This run uses the ASAP7 PDK with modified .lib files. The gates' delay, capacitance and power values were changed, so the results differ from those of the original ASAP7. The other PDK files (.lef, .gds, wire RC) are unchanged.

--- src/rtl/hamming_enc_inj.sv ---
// Hamming SEC encoder with a one-deep valid/ready output register and error injection.
// Define HAMMING_SECDED_EN to append an overall even-parity bit (SECDED codeword).
module hamming_enc_inj #(
  parameter int K    = 4,
  parameter int CNTW = 16,
  localparam int R = ((2**2) >= (K + 3)) ? 2 :
                     ((2**3) >= (K + 4)) ? 3 :
                     ((2**4) >= (K + 5)) ? 4 :
                     ((2**5) >= (K + 6)) ? 5 :
                     ((2**6) >= (K + 7)) ? 6 : 7,
  localparam int N = K + R,
`ifdef HAMMING_SECDED_EN
  localparam int CW = N + 1
`else
  localparam int CW = N
`endif
) (
  input  logic            clock,
  input  logic            reset_n,
  input  logic            in_valid,
  output logic            in_ready,
  input  logic [K-1:0]    in_data,
  input  logic [1:0]      inj_mode,
  input  logic [5:0]      inj_pos,
  output logic            out_valid,
  input  logic            out_ready,
  output logic [CW-1:0]   out_code,
  output logic [CNTW-1:0] inj_count
);

  localparam logic [6:0] CW_P = 7'(CW);

  logic            out_valid_q, out_valid_d;
  logic [CW-1:0]   out_code_q, out_code_d;
  logic [CNTW-1:0] inj_count_q, inj_count_d;
  logic [6:0]      wpos_q, wpos_d;
  logic            xfer_s;
  logic [6:0]      flip_pos_s;
  logic [CW-1:0]   code_s;

  // Data fills the non-power-of-two positions in order; parity 2^i covers every position with bit i set.
  function automatic logic [N-1:0] hamming_encode(input logic [K-1:0] d);
    logic [N-1:0] c;
    logic         par;
    int           di;
    c  = '0;
    di = 0;
    for (int p = 1; p <= N; p++) begin
      if ((p & (p - 1)) != 0) begin
        c[p-1] = d[di];
        di = di + 1;
      end
    end
    for (int i = 0; i < R; i++) begin
      par = 1'b0;
      for (int p = 1; p <= N; p++) begin
        if (((p >> i) & 1) == 1) begin
          par = par ^ c[p-1];
        end
      end
      c[(1 << i) - 1] = par;
    end
    return c;
  endfunction

  assign in_ready  = !out_valid_q || out_ready;
  assign xfer_s    = in_valid && in_ready;
  assign out_valid = out_valid_q;
  assign out_code  = out_code_q;
  assign inj_count = inj_count_q;

  // Select the flip position for the word on offer; 0 means no flip.
  always_comb begin
    flip_pos_s = 7'd0;
    case (inj_mode)
      2'd1: begin
        if (({1'b0, inj_pos} >= 7'd1) && ({1'b0, inj_pos} <= CW_P)) begin
          flip_pos_s = {1'b0, inj_pos};
        end else begin
          flip_pos_s = 7'd0;
        end
      end
      2'd2:    flip_pos_s = wpos_q;
      default: flip_pos_s = 7'd0;
    endcase
  end

  // Encode, add overall parity before injection, then apply the flip.
  always_comb begin
    code_s = '0;
    code_s[N-1:0] = hamming_encode(in_data);
`ifdef HAMMING_SECDED_EN
    code_s[N] = ^code_s[N-1:0];
`endif
    for (int p = 1; p <= CW; p++) begin
      if (flip_pos_s == 7'(p)) begin
        code_s[p-1] = ~code_s[p-1];
      end else begin
        code_s[p-1] = code_s[p-1];
      end
    end
  end

  // Next-state for the output register, walking position and saturating counter.
  always_comb begin
    out_valid_d = out_valid_q;
    out_code_d  = out_code_q;
    inj_count_d = inj_count_q;
    wpos_d      = wpos_q;
    if (xfer_s) begin
      out_valid_d = 1'b1;
      out_code_d  = code_s;
      if (inj_mode == 2'd2) begin
        if (wpos_q >= CW_P) begin
          wpos_d = 7'd1;
        end else begin
          wpos_d = wpos_q + 7'd1;
        end
      end else begin
        wpos_d = 7'd1;
      end
      if ((flip_pos_s != 7'd0) && (inj_count_q != {CNTW{1'b1}})) begin
        inj_count_d = inj_count_q + CNTW'(1);
      end else begin
        inj_count_d = inj_count_q;
      end
    end else if (out_ready) begin
      out_valid_d = 1'b0;
    end else begin
      out_valid_d = out_valid_q;
    end
  end

  // State registers with synchronous active-low reset.
  always_ff @(posedge clock) begin
    if (!reset_n) begin
      out_valid_q <= 1'b0;
      out_code_q  <= '0;
      inj_count_q <= '0;
      wpos_q      <= 7'd1;
    end else begin
      out_valid_q <= out_valid_d;
      out_code_q  <= out_code_d;
      inj_count_q <= inj_count_d;
      wpos_q      <= wpos_d;
    end
  end

endmodule

--- config.mk ---
export PLATFORM = asap7
export DESIGN_NAME = hamming_enc_inj
export DESIGN_NICKNAME = d
export VERILOG_FILES = /design/src/rtl/hamming_enc_inj.sv
export SDC_FILE = /design/constraint.sdc
export NUM_CORES = 1
export LEC_CHECK = 0
export BUFFER_PORTS_ARGS = -buffer_cell BUFx2_ASAP7_75t_R
export CORE_MARGIN = 2
export CORE_UTILIZATION = 51
export CORNER = TC
export CTS_BUF_LIST = BUFx2_ASAP7_75t_R BUFx4_ASAP7_75t_R BUFx8_ASAP7_75t_R
export DETAILED_ROUTE_END_ITERATION = 8
export PLACE_DENSITY = 0.89
export SYNTH_ARGS = -nofsm -noshare
export SYNTH_HDL_FRONTEND = slang
export SYNTH_SLANG_ARGS = --single-unit
export TC_NLDM_LIB_FILES = /design/modified/asap7sc7p5t_AO_RVT_TT_nldm_211120.lib /design/modified/asap7sc7p5t_INVBUF_RVT_TT_nldm_220122.lib /design/modified/asap7sc7p5t_OA_RVT_TT_nldm_211120.lib /design/modified/asap7sc7p5t_SIMPLE_RVT_TT_nldm_211120.lib /design/modified/asap7sc7p5t_SEQ_RVT_TT_nldm_220123.lib
--- constraint.sdc ---
# times in ps, capacitances in fF
create_clock -name clock -period 218 [get_ports clock]
set_clock_uncertainty 5 [all_clocks]
set_input_delay 43.6 -clock clock [delete_from_list [all_inputs] [get_ports clock]]
set_output_delay 43.6 -clock clock [all_outputs]
set_load 2 [all_outputs]
--- asap7_excerpts/config.mk ---
# From asap7/config.mk (excerpt)
# A value set with ?= is a default, which the design's own settings replace.
export DONT_USE_CELLS          = *x1p*_ASAP7* *xp*_ASAP7*
export DONT_USE_CELLS          += SDF* ICG*
export IO_PLACER_H             ?= M4
export IO_PLACER_V             ?= M5
export MIN_ROUTING_LAYER       ?= M2
export MIN_CLK_ROUTING_LAYER   ?= M4
export MAX_ROUTING_LAYER       ?= M7
--- asap7_excerpts/tech.lef ---
# From asap7/lef/asap7_tech_1x_201209.lef (excerpt)
LAYER M2
  TYPE ROUTING ;
  DIRECTION HORIZONTAL ;
  WIDTH 0.018 ;
  PITCH 0.045 0.036 ;
END M2
LAYER M3
  TYPE ROUTING ;
  DIRECTION VERTICAL ;
  PITCH 0.036 ;
  WIDTH 0.018 ;
END M3
LAYER M4
  TYPE ROUTING ;
  DIRECTION HORIZONTAL ;
  PITCH 0.048 ;
  WIDTH 0.024 ;
END M4
LAYER M5
  TYPE ROUTING ;
  DIRECTION VERTICAL ;
  PITCH 0.048 ;
  WIDTH 0.024 ;
END M5
LAYER M6
  TYPE ROUTING ;
  DIRECTION HORIZONTAL ;
  PITCH 0.064 ;
  WIDTH 0.032 ;
END M6
LAYER M7
  TYPE ROUTING ;
  DIRECTION VERTICAL ;
  PITCH 0.064 ;
  WIDTH 0.032 ;
  TYPE ROUTING ;
  DIRECTION VERTICAL ;
END M7
# From asap7/lef/asap7sc7p5t_28_R_1x_220121a.lef (excerpt)
SITE asap7sc7p5t
  CLASS CORE ;
  SIZE 0.054 BY 0.270 ;
END asap7sc7p5t
--- asap7_excerpts/setRC.tcl ---
# From asap7/setRC.tcl (excerpt)
# Resistance in kohm and capacitance in fF, per um of wire. Final timing uses extracted values instead.
set_layer_rc -layer M2 -resistance 4.62311E-02 -capacitance 1.84542E-01
set_layer_rc -layer M3 -resistance 3.63251E-02 -capacitance 1.53955E-01
set_layer_rc -layer M4 -resistance 2.03083E-02 -capacitance 1.89434E-01
set_layer_rc -layer M5 -resistance 1.93005E-02 -capacitance 1.71593E-01
set_layer_rc -layer M6 -resistance 1.18619E-02 -capacitance 1.76146E-01
set_layer_rc -layer M7 -resistance 1.25311E-02 -capacitance 1.47030E-01
set_wire_rc -signal -resistance 3.23151E-02 -capacitance 1.73323E-01
set_wire_rc -clock -resistance 5.13971E-02 -capacitance 1.44549E-01
--- asap7_excerpts/modified/cells.lib ---
/* modified .lib: these are not the original PDK's values */
/* An excerpt, not the whole library; the values are the modified ones that the flow read. It holds,
   for a selection of cell families, the type with the most total area after synthesis (run 1). Some
   cells of the worst setup path after synthesis (run 1) are included. Some of that path's arcs have
   their delay table, with only the index points near the path's slews and loads. Of an arc's
   conditions, only those that set its delay on the path are kept. The other tables are samples, cut
   to their first index points. Units and nominal conditions, the same in each file, are given once.
   Everything else is left out. */
/* /design/modified/asap7sc7p5t_AO_RVT_TT_nldm_211120.lib (modified) */
library (asap7sc7p5t_AO_RVT_TT_nldm_211120) {
  delay_model : table_lookup;
  capacitive_load_unit (1,ff);
  leakage_power_unit : "1pW";
  time_unit : "1ps";
  voltage_unit : "1V";
  nom_voltage : 0.7;
  lu_table_template (delay_template_7x7_x1) {
    variable_1 : input_net_transition;
    variable_2 : total_output_net_capacitance;
  }
  cell (AO21x1_ASAP7_75t_R) {
    area : 0.08748;
    leakage_power () {
      value : 109.2;
    }
    pin (Y) {
      direction : output;
      function : "(A1 * A2) + (B)";
      max_capacitance : 46.08;
      timing () {
        related_pin : "A2";
        timing_sense : positive_unate;
        timing_type : combinational;
        cell_rise (delay_template_7x7_x1) {
          index_1 ("20, 40");
          index_2 ("0.72, 1.44");
          values ( \
            "18.4641, 21.32", \
            "21.9537, 24.8849" \
          );
        }
      }
    }
    pin (A1) {
      direction : input;
      capacitance : 0.489302;
      rise_capacitance : 0.489302;
      fall_capacitance : 0.481782;
    }
    pin (A2) {
      direction : input;
      capacitance : 0.501618;
      rise_capacitance : 0.501618;
      fall_capacitance : 0.501257;
    }
    pin (B) {
      direction : input;
      capacitance : 0.502249;
      rise_capacitance : 0.496769;
      fall_capacitance : 0.502249;
    }
  }
}
/* /design/modified/asap7sc7p5t_INVBUF_RVT_TT_nldm_220122.lib (modified) */
library (asap7sc7p5t_INVBUF_RVT_TT_nldm_211120) {
  lu_table_template (delay_template_7x7_x1) {
    variable_1 : input_net_transition;
    variable_2 : total_output_net_capacitance;
  }
  power_lut_template (power_template_7x7_x1) {
    variable_1 : input_transition_time;
    variable_2 : total_output_net_capacitance;
  }
  cell (BUFx2_ASAP7_75t_R) {
    area : 0.0729;
    leakage_power () {
      value : 114.598;
    }
    pin (Y) {
      direction : output;
      function : "A";
      max_capacitance : 92.16;
    }
    pin (A) {
      direction : input;
      capacitance : 0.475508;
      rise_capacitance : 0.475508;
      fall_capacitance : 0.475465;
    }
  }
  cell (BUFx6f_ASAP7_75t_R) {
    area : 0.1458;
    pin (Y) {
      direction : output;
      function : "A";
      max_capacitance : 184.32;
      timing () {
        related_pin : "A";
        timing_sense : positive_unate;
        timing_type : combinational;
        cell_fall (delay_template_7x7_x1) {
          index_1 ("10, 20");
          index_2 ("2.88, 5.76");
          values ( \
            "17.3321, 19.5375", \
            "20.8352, 23.0093" \
          );
        }
      }
    }
    pin (A) {
      direction : input;
      capacitance : 1.07055;
      rise_capacitance : 1.0695;
      fall_capacitance : 1.07055;
    }
  }
  cell (INVx1_ASAP7_75t_R) {
    area : 0.04374;
    leakage_power () {
      value : 37.8575;
    }
    pin (Y) {
      direction : output;
      function : "!A";
      max_capacitance : 46.08;
      internal_power () {
        related_pin : "A";
        rise_power (power_template_7x7_x1) {
          index_1 ("5, 10");
          index_2 ("0.72, 1.44, 2.88");
          values ( \
            "0.125223, 0.1285, 0.130713", \
            "0.119724, 0.122815, 0.123762" \
          );
        }
      }
    }
    pin (A) {
      direction : input;
      capacitance : 0.650924;
      rise_capacitance : 0.650924;
      fall_capacitance : 0.650629;
    }
  }
  cell (INVx2_ASAP7_75t_R) {
    area : 0.05832;
    pin (Y) {
      direction : output;
      function : "!A";
      max_capacitance : 92.16;
      timing () {
        related_pin : "A";
        timing_sense : negative_unate;
        timing_type : combinational;
        cell_fall (delay_template_7x7_x1) {
          index_1 ("5, 10");
          index_2 ("1.44, 2.88");
          values ( \
            "3.2629, 4.62932", \
            "4.16655, 5.60844" \
          );
        }
      }
    }
    pin (A) {
      direction : input;
      capacitance : 1.25245;
      rise_capacitance : 1.25245;
      fall_capacitance : 1.25119;
    }
  }
}
/* /design/modified/asap7sc7p5t_OA_RVT_TT_nldm_211120.lib (modified) */
library (asap7sc7p5t_OA_RVT_TT_nldm_211120) {
  lu_table_template (delay_template_7x7_x1) {
    variable_1 : input_net_transition;
    variable_2 : total_output_net_capacitance;
  }
  power_lut_template (power_template_7x7_x1) {
    variable_1 : input_transition_time;
    variable_2 : total_output_net_capacitance;
  }
  cell (OA21x2_ASAP7_75t_R) {
    area : 0.10206;
    leakage_power () {
      value : 254.285;
    }
    pin (Y) {
      direction : output;
      function : "(A1 * B) + (A2 * B)";
      max_capacitance : 92.16;
      internal_power () {
        related_pin : "B";
        when : "(!A1 * A2)";
        rise_power (power_template_7x7_x1) {
          index_1 ("5, 10, 20");
          index_2 ("1.44, 2.88");
          values ( \
            "0.324384, 0.34006", \
            "0.317469, 0.332672", \
            "0.309654, 0.316692" \
          );
        }
      }
    }
    pin (A1) {
      direction : input;
      capacitance : 0.538043;
      rise_capacitance : 0.530731;
      fall_capacitance : 0.538043;
    }
    pin (A2) {
      direction : input;
      capacitance : 0.567344;
      rise_capacitance : 0.566406;
      fall_capacitance : 0.567344;
    }
    pin (B) {
      direction : input;
      capacitance : 0.555474;
      rise_capacitance : 0.555474;
      fall_capacitance : 0.548158;
    }
  }
  cell (OA31x2_ASAP7_75t_R) {
    area : 0.2187;
    pin (Y) {
      direction : output;
      function : "(A1 * B1) + (A2 * B1) + (A3 * B1)";
      max_capacitance : 92.16;
      timing () {
        related_pin : "A1";
        timing_sense : positive_unate;
        timing_type : combinational;
        cell_rise (delay_template_7x7_x1) {
          index_1 ("40, 80");
          index_2 ("5.76, 11.52");
          values ( \
            "34.1079, 42.428", \
            "41.2433, 49.6751" \
          );
        }
      }
    }
    pin (A1) {
      direction : input;
      capacitance : 0.855303;
      rise_capacitance : 0.839596;
      fall_capacitance : 0.855303;
    }
    pin (A2) {
      direction : input;
      capacitance : 0.859727;
      rise_capacitance : 0.845594;
      fall_capacitance : 0.859727;
    }
    pin (A3) {
      direction : input;
      capacitance : 1.03173;
      rise_capacitance : 1.03173;
      fall_capacitance : 1.0303;
    }
    pin (B1) {
      direction : input;
      capacitance : 0.486746;
      rise_capacitance : 0.486746;
      fall_capacitance : 0.479228;
    }
  }
  cell (OAI22x1_ASAP7_75t_R) {
    area : 0.1458;
    pin (Y) {
      direction : output;
      function : "(!A1 * !A2) + (!B1 * !B2)";
      max_capacitance : 46.08;
      timing () {
        related_pin : "B1";
        timing_sense : negative_unate;
        timing_type : combinational;
        when : "(A1 * A2 * !B2)";
        cell_rise (delay_template_7x7_x1) {
          index_1 ("5, 10, 20");
          index_2 ("5.76, 11.52, 23.04");
          values ( \
            "21.9402, 37.3441, 68.0862", \
            "22.8812, 38.31, 69.0718", \
            "24.7718, 40.1583, 70.943" \
          );
        }
      }
    }
    pin (A1) {
      direction : input;
      capacitance : 1.03816;
      rise_capacitance : 1.02259;
      fall_capacitance : 1.03816;
    }
    pin (A2) {
      direction : input;
      capacitance : 1.17195;
      rise_capacitance : 1.17195;
      fall_capacitance : 1.1701;
    }
    pin (B1) {
      direction : input;
      capacitance : 0.949386;
      rise_capacitance : 0.947757;
      fall_capacitance : 0.949386;
    }
    pin (B2) {
      direction : input;
      capacitance : 1.08814;
      rise_capacitance : 1.08814;
      fall_capacitance : 1.07311;
    }
  }
}
/* /design/modified/asap7sc7p5t_SIMPLE_RVT_TT_nldm_211120.lib (modified) */
library (asap7sc7p5t_SIMPLE_RVT_TT_nldm_211120) {
  lu_table_template (delay_template_7x7_x1) {
    variable_1 : input_net_transition;
    variable_2 : total_output_net_capacitance;
  }
  cell (AND3x1_ASAP7_75t_R) {
    area : 0.08748;
    leakage_power () {
      value : 150.132;
    }
    pin (Y) {
      direction : output;
      function : "(A * B * C)";
      max_capacitance : 46.08;
      timing () {
        related_pin : "A";
        timing_sense : positive_unate;
        timing_type : combinational;
        cell_rise (delay_template_7x7_x1) {
          index_1 ("5, 10, 20");
          index_2 ("0.72, 1.44, 2.88");
          values ( \
            "12.4848, 14.6408, 18.3279", \
            "13.2234, 15.4064, 19.0511", \
            "14.8571, 16.9773, 20.6579" \
          );
        }
      }
    }
    pin (A) {
      direction : input;
      capacitance : 0.501292;
      rise_capacitance : 0.500737;
      fall_capacitance : 0.501292;
    }
    pin (B) {
      direction : input;
      capacitance : 0.470063;
      rise_capacitance : 0.470063;
      fall_capacitance : 0.459936;
    }
    pin (C) {
      direction : input;
      capacitance : 0.469446;
      rise_capacitance : 0.469446;
      fall_capacitance : 0.458385;
    }
  }
  cell (NAND2x1_ASAP7_75t_R) {
    area : 0.08748;
    leakage_power () {
      value : 114.957;
    }
    pin (Y) {
      direction : output;
      function : "(!A) + (!B)";
      max_capacitance : 46.08;
      timing () {
        related_pin : "A";
        timing_sense : negative_unate;
        timing_type : combinational;
        cell_rise (delay_template_7x7_x1) {
          index_1 ("5, 10");
          index_2 ("0.72, 1.44");
          values ( \
            "8.82053, 11.3401", \
            "10.2786, 12.8809" \
          );
        }
      }
    }
    pin (A) {
      direction : input;
      capacitance : 0.851557;
      rise_capacitance : 0.851557;
      fall_capacitance : 0.820415;
    }
    pin (B) {
      direction : input;
      capacitance : 0.851685;
      rise_capacitance : 0.850405;
      fall_capacitance : 0.851685;
    }
  }
  cell (NOR2x1_ASAP7_75t_R) {
    area : 0.08748;
    leakage_power () {
      value : 79.6009;
    }
    pin (Y) {
      direction : output;
      function : "(!A * !B)";
      max_capacitance : 46.08;
      timing () {
        related_pin : "A";
        timing_sense : negative_unate;
        timing_type : combinational;
        cell_rise (delay_template_7x7_x1) {
          index_1 ("5, 10");
          index_2 ("0.72, 1.44");
          values ( \
            "6.7422, 8.78036", \
            "7.83449, 9.88874" \
          );
        }
      }
    }
    pin (A) {
      direction : input;
      capacitance : 0.720979;
      rise_capacitance : 0.693895;
      fall_capacitance : 0.720979;
    }
    pin (B) {
      direction : input;
      capacitance : 0.73237;
      rise_capacitance : 0.73237;
      fall_capacitance : 0.730591;
    }
  }
  cell (OR5x1_ASAP7_75t_R) {
    area : 0.11664;
    leakage_power () {
      value : 69.1399;
    }
    pin (Y) {
      direction : output;
      function : "(A) + (B) + (C) + (D) + (E)";
      max_capacitance : 46.08;
      timing () {
        related_pin : "D";
        timing_sense : positive_unate;
        timing_type : combinational;
        cell_fall (delay_template_7x7_x1) {
          index_1 ("5, 10, 20");
          index_2 ("0.72, 1.44");
          values ( \
            "29.9428, 32.9717", \
            "30.7034, 33.7476", \
            "32.0574, 35.0896" \
          );
        }
      }
    }
    pin (A) {
      direction : input;
      capacitance : 0.377163;
      rise_capacitance : 0.377163;
      fall_capacitance : 0.376167;
    }
    pin (B) {
      direction : input;
      capacitance : 0.342857;
      rise_capacitance : 0.334454;
      fall_capacitance : 0.342857;
    }
    pin (C) {
      direction : input;
      capacitance : 0.341644;
      rise_capacitance : 0.333;
      fall_capacitance : 0.341644;
    }
    pin (D) {
      direction : input;
      capacitance : 0.342104;
      rise_capacitance : 0.33364;
      fall_capacitance : 0.342104;
    }
    pin (E) {
      direction : input;
      capacitance : 0.369339;
      rise_capacitance : 0.360262;
      fall_capacitance : 0.369339;
    }
  }
  cell (XNOR2x2_ASAP7_75t_R) {
    area : 0.16038;
    leakage_power () {
      value : 300.402;
    }
    pin (Y) {
      direction : output;
      function : "(A * B) + (!A * !B)";
      max_capacitance : 92.16;
      timing () {
        related_pin : "A";
        timing_sense : positive_unate;
        timing_type : combinational;
        when : "B";
        cell_rise (delay_template_7x7_x1) {
          index_1 ("5, 10");
          index_2 ("1.44, 2.88, 5.76");
          values ( \
            "18.5456, 21.6754, 27.0504", \
            "19.5234, 22.6529, 28.0289" \
          );
        }
      }
    }
    pin (A) {
      direction : input;
      capacitance : 0.894843;
      rise_capacitance : 0.890922;
      fall_capacitance : 0.894843;
    }
    pin (B) {
      direction : input;
      capacitance : 0.86512;
      rise_capacitance : 0.86512;
      fall_capacitance : 0.768908;
    }
  }
}
/* /design/modified/asap7sc7p5t_SEQ_RVT_TT_nldm_220123.lib (modified) */
library (asap7sc7p5t_SEQ_RVT_TT_nldm_220123) {
  lu_table_template (delay_template_7x7) {
    variable_1 : input_net_transition;
    variable_2 : total_output_net_capacitance;
  }
  power_lut_template (passive_power_template_7x1) {
    variable_1 : input_transition_time;
  }
  cell (DFFHQNx1_ASAP7_75t_R) {
    area : 0.2916;
    leakage_power () {
      value : 225.142;
    }
    pin (QN) {
      direction : output;
      function : "IQN";
      max_capacitance : 46.08;
      timing () {
        related_pin : "CLK";
        timing_sense : non_unate;
        timing_type : rising_edge;
        cell_rise (delay_template_7x7) {
          index_1 ("5, 10");
          index_2 ("0.72, 1.44");
          values ( \
            "50.1676, 55.3816", \
            "52.0141, 57.234" \
          );
        }
      }
    }
    pin (CLK) {
      direction : input;
      capacitance : 0.43201;
      rise_capacitance : 0.431765;
      fall_capacitance : 0.43201;
      internal_power () {
        when : "(!D * !QN)";
        fall_power (passive_power_template_7x1) {
          index_1 ("5, 10");
          values ( \
            "0.780418, 0.775751" \
          );
        }
      }
    }
    pin (D) {
      direction : input;
      capacitance : 0.508528;
      rise_capacitance : 0.508528;
      fall_capacitance : 0.505692;
    }
    ff (IQN,IQNN) {
      clocked_on : "CLK";
      next_state : "!D";
    }
  }
}
# results with the modified .lib
* Word level (Yosys, flattened, before mapping)
Index checks and enable logic that the tools add are counted.
** Storage, ports and cells
- Bits in registers :: 31
- Bits of input ports :: 16
- Output and inout port bits :: 25
- Word-level logic and storage cells :: 53
** Operators by class
- Add/subtract/negate cells :: 2
- Magnitude comparators :: 3
- Equal/unequal tests :: 10
- Mux-type cells :: 13
- Bitwise logic cells :: 13
- Reduce and logical (&&, ||, !) cells :: 8
** Operator list (count)
- $eq 7x3->1 const B :: 4
- $add 16x1->16 const B :: 1
- $ne 16x16->1 const B :: 1
- $eq 7x2->1 const B :: 2
- $mux 7 :: 2
- $pmux 7 s2 :: 1
- $mux 1 :: 9
- $add 7x1->7 const B :: 1
- $eq 7x1->1 const B :: 1
- $ge 7x3->1 const B :: 1
- $not 1->1 :: 7
- $reduce_bool 7->1 :: 1
- $ge 6x1->1 const B :: 1
- $le 6x3->1 const B :: 1
- $mux 6 :: 1
- $xor 1x1->1 :: 6
- $logic_and 1x1->1 :: 3
- $eq 2x1->1 const B :: 1
- $eq 2x2->1 const B :: 1
- $reduce_and 2->1 :: 1
- $reduce_bool 2->1 :: 1
- $logic_not 1->1 :: 1
- $logic_or 1x1->1 :: 1

* Logic depth before layout (Yosys ltp)
Gate-level depths: netlist (run 1).
- Word-level depth :: 7
- Gate-level depth with buffers :: 8
- Depth with buffers taken out :: 6

* Worst setup path before layout (run 1)
OpenSTA, ideal clock, no wires.
- Path kind :: input port to flip-flop
- From :: in inj_mode[0]
- To :: reg inj_count_q[1] (netlist: inj_count[1])
- Setup time :: 16.1 ps
- Data arrival time :: 190.8 ps
- Required time :: 196.9 ps
- Path slack :: 6.1 ps
- Stages on the path :: 7
- Path buffers :: 1
- Cells stage by stage :: INVx2 > OR5x1 > BUFx6f > OAI22x1 > OA31x2 > AO21x1 > OA211x2
** Between the ends
- Cells in the longest elaborated chain, start to end :: 5
- Elaborated cells on any way between the ends :: 6
- Those cells by class :: 2 x eq/ne; 1 x mux; 3 x reduce/logical
** RTL lines
- start: declaration :: line 23 : input logic [1:0] inj_mode,
- $eq 2x2->1 or $eq 2x1->1 (tied branches) :: line 75 : case (inj_mode)
- $pmux 7 s2 (*) :: line 75
- $reduce_bool 7->1 (*) :: line 122 : if ((flip_pos_s != 7'd0) && (inj_count_q != {CNTW{1'b1}})) begin
- $logic_and 1x1->1 (*) :: line 122
- $reduce_and 2->1 (no line) (*)
- end signal: assignment :: line 144 : inj_count_q <= inj_count_d;
- end: declaration :: line 35 : logic [CNTW-1:0] inj_count_q, inj_count_d;
Every way passes the cells marked *; elsewhere a longest branch is shown, timed or not.
A chain may end at the register's enable or synchronous reset.

* Worst setup path in the final report (run 1)
- From :: reg inj_count_q[9] (netlist: inj_count[9])
- To :: reg inj_count_q[8] (netlist: inj_count[8])
** Between the ends
- Cells in the longest elaborated chain, start to end :: 3
** RTL lines (line)
- $ne 16x16->1 :: 122
- $logic_and 1x1->1 :: 122
- $reduce_and 2->1 (no line)
No other way between the ends.

* Use of the excerpt's cells after synthesis (run 1)
** Cells by type
- DFFHQNx1 :: count 27, area 7.873 um^2
- OA21x2 :: count 22, area 2.245 um^2
- INVx1 :: count 32, area 1.400 um^2
- XNOR2x2 :: count 8, area 1.283 um^2
- AND3x1 :: count 11, area 0.962 um^2
- OR5x1 :: count 7, area 0.816 um^2
- AO21x1 :: count 8, area 0.700 um^2
- NAND2x1 :: count 7, area 0.612 um^2
- NOR2x1 :: count 6, area 0.525 um^2
- BUFx2 :: count 6, area 0.437 um^2
- OAI22x1 :: count 3, area 0.437 um^2
- BUFx6f :: count 2, area 0.292 um^2
- OA31x2 :: count 1, area 0.219 um^2
- INVx2 :: count 2, area 0.117 um^2
- other types (15) :: count 49, area 5.847 um^2
- total :: count 191, area 23.765 um^2

* Slew, load and delay along the worst setup path after synthesis (run 1)
OpenSTA, ideal clock, no wires.
** Start of the path
- Path kind :: input port to flip-flop
- Input arrival :: 43.6 ps
** Arcs
- INVx2 :: timing arc A->Y, transitions rise->fall, input slew 0.0 ps, fanout 3, output load 1.62 fF, arc delay 2.5 ps
- OR5x1 :: timing arc D->Y, transitions fall->fall, input slew 3.3 ps, fanout 1, output load 1.07 fF, arc delay 31.2 ps
- BUFx6f :: timing arc A->Y, transitions fall->fall, input slew 12.6 ps, fanout 5, output load 3.82 fF, arc delay 19.0 ps
- OAI22x1 :: timing arc B1->Y, transitions fall->rise, input slew 8.9 ps, fanout 10, output load 6.49 fF, arc delay 24.6 ps
- OA31x2 :: timing arc A1->Y, transitions rise->rise, input slew 46.2 ps, fanout 9, output load 5.84 fF, arc delay 35.3 ps
- AO21x1 :: timing arc A2->Y, transitions rise->rise, input slew 22.3 ps, fanout 1, output load 0.38 fF, arc delay 17.5 ps
- OA211x2 :: timing arc B->Y, transitions rise->rise, input slew 7.4 ps, fanout 1, output load 0.51 fF, arc delay 17.1 ps
** End of the path
- Data arrival time :: 190.8 ps
- Required time :: 196.9 ps
- Path slack :: 6.1 ps

# results with the modified .lib
==> out/results.txt, run 1 <==
Clock Sinks - 27
startpoint types - flip-flop
Final setup viols - 0
die height - 10.8 um
CTS tree - done
Initial Utilization - 54.3%
#FFs+latches synth - 27
power share of the sequential group - 58.0%
pwr dens - 11500 mW/mm^2
fin. max-slew vios - 0
final std cells w/o fill - 309
# IOs - 41
Sw Ratio - 21.6%
1st-iter DRT viols - 13
most common cell after layout, fill and taps aside - BUFx2
Detail Placement HPWL - 417 um
first-pass GRT wire length - 832 um
RD Place Congestion - 0.505
clock-pin slew on the worst setup and hold paths - 46 ps
worst path buffer plus inverter count - 1
commonest cells after routing, fill and taps aside - 38 x BUFx2, 35 x BUFx3, 28 x INVx1
Total GRT Usage - 5.48%
Largest stage delay, worst path - 65 ps
switching pwr - 76.8 uW
ANT cells - 0
Avg Cell Area, Syn - 0.124 um^2
antenna viol nets, final - 0
Yosys warning count - 1
Mapped Nets - 207
crit share post-route - 98.7%
Layout Nets - 278
outcome - completed
Final min period - 215 ps
dpl cells - 297
Max IR drop VDD - 3.79 mV
Clock Tree Root - BUFx2
Setup CP Type - flip-flop to flip-flop
Rows - 24
Die W - 10.8 um
DRT Pass-1 Iters - 2
P&R area growth vs syn - 30.8%
vias post-DR - 1932
global route overflow - 0
clock latency at the later pin of the worst-skew pair - 51 ps
number of global-route vias before repair - 1787
Slew @ Worst Pin - 58.5 ps
Seq/Total Area, Yosys - 33.1%
DIE AREA - 117 um^2
I/O Buffers - 40
Combinational Power Share - 23.0%
share of cells above drive strength 1 - 52.1%
Worst Hold Class - primary input to flip-flop
Mapped Cells - 191
Worst EP required - 267 ps
clock network fraction of design power - 19.0%
WP data arrival - 264 ps
CP max stage cell - DFFHQNx1
leakage - 32.2 nW
Final Core Density - 71.1%
fmax - 4650 MHz
Synth Cell Area - 23.8 um^2
total CTS buffers - 3
Crit Path Max Fanout - 9
core area - 43.7 um^2
clock buffer depth - 2
Netlist cell types - 29
final hold violations - 0
Internal Pwr Total - 279 uW
Routed WL - 513 um
Critical Path End Type - flip-flop
cells along the critical path - BUFx3 -> OR3x1 -> OR2x2 -> OA21x2 -> OA31x2 -> AO21x1 -> OA211x2
max_cap viols - 0
RSZ-0062 raised after global routing - true
Worst path top cell family by delay - compound AO/OA/AOI/OAI gates
pin count of the biggest net entering global routing - 19
# H-tree levels - 1
Residual DRC - 0
routed len/inst - 1.66 um
Slew HR - 81.7%
vias per std cell - 6.25
[state kept, by name, summed over array words and instances (netlist names)]
name       cells
out_valid      1
wpos_q         3
out_code       7
inj_count     16
[worst reg2reg max path, stage delays in order (launching register included)]
cell and delay (ps):
DFFHQNx1 65, BUFx3 22, OR3x1 21, OR2x2 19, OA21x2 16, OA31x2 27
AO21x1 21, OA211x2 23
[logic make-up after synthesis]
kind of cell	count (synthesis)	share of synthesized area, %
compound gates	54	26.0
xor+xnor	12	8.10
buf+inv	43	9.94
flops	27	33.1
simple gates	55	22.9
[power by group through the flow]
stage          clock network, mW  registers (mW)  logic [mW]
2_1_floorplan                  0           0.216      0.0599
6_report                  0.0675           0.207      0.0819
3_5_place_dp                   0           0.216      0.0803
5_1_grt                   0.0724           0.207      0.0851
4_1_cts                   0.0677           0.207      0.0807
3_3_place_gp                   0           0.216      0.0793
[worst paths after layout]
kind,depth (start not counted),end,startpoint,slack (ps)
max,7,inj_count[8],inj_count[9],3
max reg2reg,7,inj_count[8],inj_count[9],3
min reg2reg,3,out_code[2],out_code[2],60
min,4,wpos_q[1],inj_mode[1],4
[layer usage]
layer  wire length (um)  part of all wire, %  global-route usage, %
M2                  188                   37                   12.3
M3                  249                   49                   10.8
M4                   49                  9.6                   1.34
M5                   26                  5.1                   2.13
M6                    0                    0                      0
M7                    0                    0                      0
[synth_stat cells, drive strengths merged]
cell type | n | area, um^2
AOI211 | 3 | 0.525
AND2 | 2 | 0.175
OA21 | 22 | 2.25
AO21 | 8 | 0.700
AND4 | 3 | 0.306
NOR3 | 1 | 0.292
OA31 | 1 | 0.219
OR5 | 7 | 0.816
DFFHQN | 27 | 7.87
AOI21 | 5 | 0.583
OAI21 | 4 | 0.467
OR4 | 6 | 0.612
OR2 | 3 | 0.262
OA22 | 2 | 0.292
NAND2 | 7 | 0.612
OAI22 | 3 | 0.437
OA211 | 6 | 0.700
OR3 | 7 | 0.612
NAND3 | 1 | 0.160
NOR2 | 6 | 0.525
XOR2 | 4 | 0.642
XNOR2 | 8 | 1.28
AND3 | 12 | 1.06
BUF | 9 | 0.846
INV | 34 | 1.52
[stage by stage]
step	power, mW	cell area, um^2	setup slack, ps	hold WS [ps]	TNS (ps)
floorplan	0.276	23.8	6.06	37.8	0
global placement	0.295	29.6	-3.24	57.5	-20.4
detailed placement	0.296	29.6	-6.13	58.2	-45.9
CTS	0.355	30.1	0.288	4.34	0
global route	0.364	31.1	-2.39	2.00	-9.96
finish	0.356	31.1	2.76	4.49	0
[final cells by class]
| cell class | count | area (um^2) |
|---|---|---|
| multi-input combinational | 121 | 13.6 |
| fill | 247 | 12.7 |
| sequential | 27 | 7.87 |
| timing repair buffer | 75 | 6.34 |
| inverter | 34 | 1.57 |
| tap | 48 | 1.40 |
| clock buffer | 3 | 0.219 |
| clock inverter | 1 | 0.0875 |
[what timing repair did]
item | 4_1_cts | 5_1_grt
endpoints found under the hold margin | 1 | 0
setup buffers | 2 | 7
endpoints found under the setup margin | 4 | 12
gates cloned | 0 | 0
pin swaps | 1 | 4
hold buffers | 2 | 0
resized for setup | 1 | 16
(Power assumes the default switching activity.)
==> run 2: changes to the inputs <==
--- a/config.mk
+++ b/config.mk
@@ -6,11 +6,13 @@
 export NUM_CORES = 1
 export LEC_CHECK = 0
 export BUFFER_PORTS_ARGS = -buffer_cell BUFx2_ASAP7_75t_R
+export CORE_ASPECT_RATIO = 1.5
 export CORE_MARGIN = 2
 export CORE_UTILIZATION = 51
 export CORNER = TC
 export CTS_BUF_LIST = BUFx2_ASAP7_75t_R BUFx4_ASAP7_75t_R BUFx8_ASAP7_75t_R
 export DETAILED_ROUTE_END_ITERATION = 8
+export HOLD_SLACK_MARGIN = 5.0
 export PLACE_DENSITY = 0.89
 export SYNTH_ARGS = -nofsm -noshare
 export SYNTH_HDL_FRONTEND = slang
# results with the modified .lib
==> run 2 against run 1 <==
The flow now finishes with violations (setup timing). Critical path depth unchanged. Count of clock-buffer cells in the layout unchanged. Critical endpoint is now inj_count[11]. Combinational power increased by 3.3%. Maximum frequency decreased by 1.3%. Critical path type unchanged. Sequential share of layout area decreased by 0.61 points.
==> out/results.txt, run 2 (same netlist as run 1, synthesis figures left out) <==
Initial Utilization - 53.3% (was 54.3%)
share of cells above drive strength 1 - 52.6% (was 52.1%)
commonest cells after routing, fill and taps aside - 39 x BUFx3, 38 x BUFx2, 30 x INVx1 (was 38 x BUFx2, 35 x BUFx3, 28 x INVx1)
first-pass GRT wire length - 800 um (was 832 um)
final hold violations - 0 (unchanged)
number of global-route vias before repair - 1876 (was 1787)
core area - 44.6 um^2 (was 43.7 um^2)
cells along the critical path - OR5x1 -> BUFx3 -> NOR2x2 -> AND3x2 -> AND4x1 -> AO21x1 -> AND3x1 (was BUFx3 -> OR3x1 -> OR2x2 -> OA21x2 -> OA31x2 -> AO21x1 -> OA211x2)
Total GRT Usage - 5.08% (was 5.48%)
DIE AREA - 118 um^2 (was 117 um^2)
global route overflow - 0 (unchanged)
CTS tree - done (unchanged)
register-to-register setup slack - -0.1 ps (was 3 ps)
Routed WL - 514 um (was 513 um)
outcome - complete, but fails checks (was completed)
Filler cells - 217 (was 247)
pre-CTS setup slack - -3.08 ps (was -6.13 ps)
Layout Nets - 283 (was 278)
RSZ-0062 raised after global routing - true (unchanged)
worst path buffer plus inverter count - 1 (unchanged)
pwr dens - 11100 mW/mm^2 (was 11500 mW/mm^2)
DRT Pass-1 Iters - 2 (unchanged)
max FFs per register - 16 (unchanged)
pin count of the biggest net entering global routing - 16 (was 19)
Setup CP Type - flip-flop to flip-flop (unchanged)
fin. max-slew vios - 0 (unchanged)
CP max stage cell - DFFHQNx1 (unchanged)
clock buffer depth - 2 (unchanged)
Crit Path Max Fanout - 4 (was 9)
P&R area growth vs syn - 34.1% (was 30.8%)
Clock Tree Root - BUFx2 (unchanged)
routed len/inst - 1.58 um (was 1.66 um)
Max IR drop VDD - 6.97 mV (was 3.79 mV)
Residual DRC - 0 (unchanged)
Die W - 9.57 um (was 10.8 um)
Worst Slack Setup Final - -0.149 ps (was 2.76 ps)
vias post-DR - 1931 (was 1932)
Final min period - 218 ps (was 215 ps)
multi-input gate area in the final layout - 13.6 um^2 (about the same)
Slew HR - 81.9% (was 81.7%)
Final setup viols - 1 (was 0)
Critical Path End Type - flip-flop (unchanged)
Worst path top cell family by delay - simple AND/OR/NAND/NOR gates (was compound AO/OA/AOI/OAI gates)
ANT cells - 0 (unchanged)
I/O Buffers - 40 (unchanged)
max_cap viols - 0 (unchanged)
failing checks - setup timing
final std cells w/o fill - 326 (was 309)
RD Place Congestion - 0.511 (was 0.505)
Detail Placement HPWL - 411 um (was 417 um)
total CTS buffers - 3 (unchanged)
fmax - 4580 MHz (was 4650 MHz)
Worst EP required - 251 ps (was 267 ps)
WP data arrival - 252 ps (was 264 ps)
crit share post-route - 100% (was 98.7%)
dpl cells - 309 (was 297)
1st-iter DRT viols - 28 (was 13)
leakage - 32.9 nW (was 32.2 nW)
vias per std cell - 5.92 (was 6.25)
register cell area after layout - 7.87 um^2 (unchanged)
most common cell after layout, fill and taps aside - BUFx3 (was BUFx2)
Slew @ Worst Pin - 58.0 ps (was 58.5 ps)
Rows - 30 (was 24)
Worst Hold Class - primary input to flip-flop (unchanged)
clock latency at the later pin of the worst-skew pair - 50 ps (was 51 ps)
# IOs - 41 (unchanged)
Clock Sinks - 27 (unchanged)
startpoint types - flip-flop (unchanged)
Final Core Density - 71.4% (was 71.1%)
die height - 12.4 um (was 10.8 um)
Largest stage delay, worst path - 66 ps (was 65 ps)
antenna viol nets, final - 0 (unchanged)
clock-pin slew on the worst setup and hold paths - 45 ps (was 46 ps)
# H-tree levels - 1 (unchanged)
-- run 2: cell types whose count changed in the layout (fill, tap and decap cells not counted) --
cell	change
AND3x2	+1
INVx4	-1
BUFx3	+4
AND3x1	-1
INVx1	+2
BUFx4f	+1
INVx2	-1
-- run 2: metal layers --
metal | wire length, um | GRT usage [%]
M6 | 0 | 0
M2 | 176 | 9.25
M4 | 43 | 1.95
M7 | 0 | 0
M5 | 15 | 1.48
M3 | 278 | 11.7
-- run 2: layout make-up --
| class | instances | area share (%) |
|---|---|---|
| Clock inverter | 1 | 0.183 |
| Clock buffer | 3 | 0.686 |
| Timing Repair Buffer | 80 | 21.4 |
| Tap cell | 60 | 5.49 |
| Multi-Input combinational cell | 121 | 42.7 |
| Sequential cell | 27 | 24.7 |
| Inverter | 34 | 4.85 |
-- run 2: where the power goes --
part	switching, mW	internal (mW)	total, mW
sequential	0.00170	0.205	0.207
clock	0.0424	0.0212	0.0635
combinational	0.0308	0.0538	0.0846
total	0.0748	0.280	0.355
-- run 2: worst min-delay path, cell delays in order --
cell     delay, ps
BUFx2           14
INVx2            4
AND3x1           8
OAI21x1          7
AOI21x1          6
-- run 2: final timing paths --
| check | depth (start not counted) | to | startpoint |
|---|---|---|---|
| worst min-delay path | 5 | wpos_q[1] | inj_mode[0] |
| worst max-delay path | 7 | inj_count[11] | inj_count[4] |
| worst min register to register | 2 | inj_count[7] | inj_count[7] |
| worst max register to register | 7 | inj_count[11] | inj_count[4] |
-- run 2: timing repair --
action | in CTS | in global routing
pin swaps | 1 | 4
hold endpoints to repair | 2 | 0
resized for setup | 1 | 17
hold buffers | 3 | 0
setup buffers | 2 | 8
endpoints found under the setup margin | 3 | 16
-- run 2: metrics by stage --
stage | power (mW) | instance area [um^2] | hold WS, ps | setup TNS [ps]
6_report | 0.355 | 31.9 | 5.40 | -0.149
5_1_grt | 0.361 | 31.9 | 6.60 | -9.09
4_1_cts | 0.352 | 30.7 | 6.44 | 0
3_5_place_dp | 0.295 | 29.9 | 58.2 | -9.99
3_3_place_gp | 0.295 | 29.9 | 57.4 | -5.20
2_1_floorplan | 0.276 | 23.8 | 37.8 | 0
==> run 3: changes to the inputs <==
--- a/config.mk
+++ b/config.mk
@@ -12,6 +12,7 @@
 export CORNER = TC
 export CTS_BUF_LIST = BUFx2_ASAP7_75t_R BUFx4_ASAP7_75t_R BUFx8_ASAP7_75t_R
 export DETAILED_ROUTE_END_ITERATION = 8
+export GPL_TIMING_DRIVEN = 0
 export HOLD_SLACK_MARGIN = 5.0
 export PLACE_DENSITY = 0.89
 export SYNTH_ARGS = -nofsm -noshare
# results with the modified .lib
==> run 3 against run 2 <==
The flow still finishes with violations (setup timing). Die area stayed put. Wire length down 4.5%. First-iteration DRC count grew 11%. Power shrank 0.51%. Critical path depth down 1. Largest cell class unchanged.
==> out/results.txt, run 3 (same netlist as run 1, synthesis figures left out) <==
Detail Placement HPWL - 374 um (was 411 um)
RD Place Congestion - 0.516 (was 0.511)
Crit Path Max Fanout - 5 (was 4)
cells along the critical path - OR5x1 -> OR2x2 -> OA21x2 -> OA31x2 -> AO21x1 -> OA211x2 (was OR5x1 -> BUFx3 -> NOR2x2 -> AND3x2 -> AND4x1 -> AO21x1 -> AND3x1)
power consumption - 353 uW (was 355 uW)
crit share post-route - 100% (about the same)
commonest cells after routing, fill and taps aside - 48 x BUFx2, 31 x INVx1, 27 x DFFHQNx1 (was 39 x BUFx3, 38 x BUFx2, 30 x INVx1)
Initial Utilization - 53.3% (unchanged)
clock-pin slew on the worst setup and hold paths - 41 ps (was 45 ps)
Max IR drop VDD - 6.27 mV (was 6.97 mV)
Worst Slack Setup Final - -1.07 ps (was -0.149 ps)
Slew HR - 80.0% (was 81.9%)
# H-tree levels - 1 (unchanged)
worst path buffer plus inverter count - 0 (was 1)
pre-CTS setup slack - -21.1 ps (was -3.08 ps)
P&R area growth vs syn - 25.8% (was 34.1%)
# IOs - 41 (unchanged)
final hold slack - 8.30 ps (was 5.40 ps)
Slew @ Worst Pin - 64.0 ps (was 58.0 ps)
Clock Sinks - 27 (unchanged)
DIE AREA - 118 um^2 (unchanged)
Die W - 9.57 um (unchanged)
first-pass GRT wire length - 771 um (was 800 um)
Worst Hold Class - primary input to flip-flop (unchanged)
fin. max-slew vios - 0 (unchanged)
Critical Path End Type - flip-flop (unchanged)
vias per std cell - 6.11 (was 5.92)
Total GRT Usage - 4.83% (was 5.08%)
clock buffer depth - 2 (unchanged)
WP data arrival - 264 ps (was 252 ps)
outcome - complete, but fails checks (unchanged)
pin count of the biggest net entering global routing - 15 (was 16)
pwr dens - 11800 mW/mm^2 (was 11100 mW/mm^2)
routed len/inst - 1.61 um (was 1.58 um)
Residual DRC - 0 (unchanged)
Routed WL - 491 um (was 514 um)
antenna viol nets, final - 0 (unchanged)
share of cells above drive strength 1 - 47.3% (was 52.6%)
Layout Nets - 262 (was 283)
clock latency at the later pin of the worst-skew pair - 48 ps (was 50 ps)
RSZ-0062 raised after global routing - true (unchanged)
Rows - 30 (unchanged)
startpoint types - flip-flop (unchanged)
CTS tree - done (unchanged)
placed cell areas - 28.4 um^2 (was 29.9 um^2)
number of global-route vias before repair - 1779 (was 1876)
most common cell after layout, fill and taps aside - BUFx2 (was BUFx3)
fmax - 4560 MHz (was 4580 MHz)
leakage - 28.9 nW (was 32.9 nW)
global route overflow - 0 (unchanged)
die height - 12.4 um (unchanged)
max FFs per register - 16 (unchanged)
Final Cell Area - 29.9 um^2 (was 31.9 um^2)
max_cap viols - 0 (unchanged)
CP max stage cell - DFFHQNx1 (unchanged)
Worst path top cell family by delay - compound AO/OA/AOI/OAI gates (was simple AND/OR/NAND/NOR gates)
core area - 44.6 um^2 (unchanged)
I/O Buffers - 39 (was 40)
Clock Tree Root - BUFx2 (unchanged)
final hold violations - 0 (unchanged)
ANT cells - 0 (unchanged)
Setup CP Type - flip-flop to flip-flop (unchanged)
dpl cells - 290 (was 309)
Final setup viols - 1 (unchanged)
total CTS buffers - 3 (unchanged)
DRT Pass-1 Iters - 2 (unchanged)
failing checks - setup timing (unchanged)
Final min period - 219 ps (was 218 ps)
Filler cells - 228 (was 217)
vias post-DR - 1864 (was 1931)
Largest stage delay, worst path - 75 ps (was 66 ps)
final std cells w/o fill - 305 (was 326)
1st-iter DRT viols - 31 (was 28)
Worst EP required - 262 ps (was 251 ps)
## run 3: routing by layer
metal | vias to the layer above | routed length [um] | GRT usage [%] | part of all wire [%]
M1 | 768 | - | - | -
M2 | 975 | 167 | 9.12 | 34
M3 | 101 | 262 | 10.7 | 53
M4 | 20 | 45 | 2.02 | 9.2
M5 | 0 | 14 | 1.41 | 2.9
M6 | 0 | 0 | 0 | 0
M7 | - | 0 | 0 | 0
## run 3: final timing paths
check	from	to	slack (ps)	depth (start not counted)
worst max register to register	inj_count[1]	inj_count[8]	-1	6
worst max-delay path	inj_count[1]	inj_count[8]	-1	6
worst min register to register	inj_count[15]	inj_count[15]	51	1
worst min-delay path	inj_mode[0]	wpos_q[1]	8	5
## run 3: final cells by class
cell class / instances / area [um^2] / share of cell area (%)
Multi-Input combinational cell: 122 / 13.7 / 46.0
Sequential cell: 27 / 7.87 / 26.3
Tap cell: 60 / 1.75 / 5.85
Buffer: 8 / 0.773 / 2.59
Inverter: 34 / 1.53 / 5.12
Timing Repair Buffer: 50 / 3.92 / 13.1
Clock buffer: 4 / 0.292 / 0.976
## run 3: report_power, final
group	switching, mW	internal, mW	total, mW	leakage, nW
Clock	0.0393	0.0260	0.0653	0.229
Combinational	0.0300	0.0506	0.0807	22.8
Sequential	0.00198	0.205	0.207	5.86
## run 3: through the flow
step           utilization [%]  setup TNS (ps)
6_report                  67.0           -1.07
5_1_grt                   67.0           -7.55
4_1_cts                   65.9          -0.154
3_5_place_dp              63.6            -174
3_3_place_gp              63.6            -158
2_1_floorplan                -               0
## run 3: timing repair
| item | CTS | global route |
|---|---|---|
| endpoints found under the hold margin | 1 | 1 |
| pin swaps | 0 | 1 |
| setup buffers | 7 | 2 |
| resized for setup | 2 | 3 |
| hold buffers | 1 | 1 |
| gates cloned | 0 | 1 |
| endpoints found under the setup margin | 6 | 8 |
## run 3: worst reg2reg max path, stage by stage, from the launching register on
cell	delay (ps)
DFFHQNx1	75
OR5x1	39
OR2x2	20
OA21x2	17
OA31x2	24
AO21x1	19
OA211x2	23
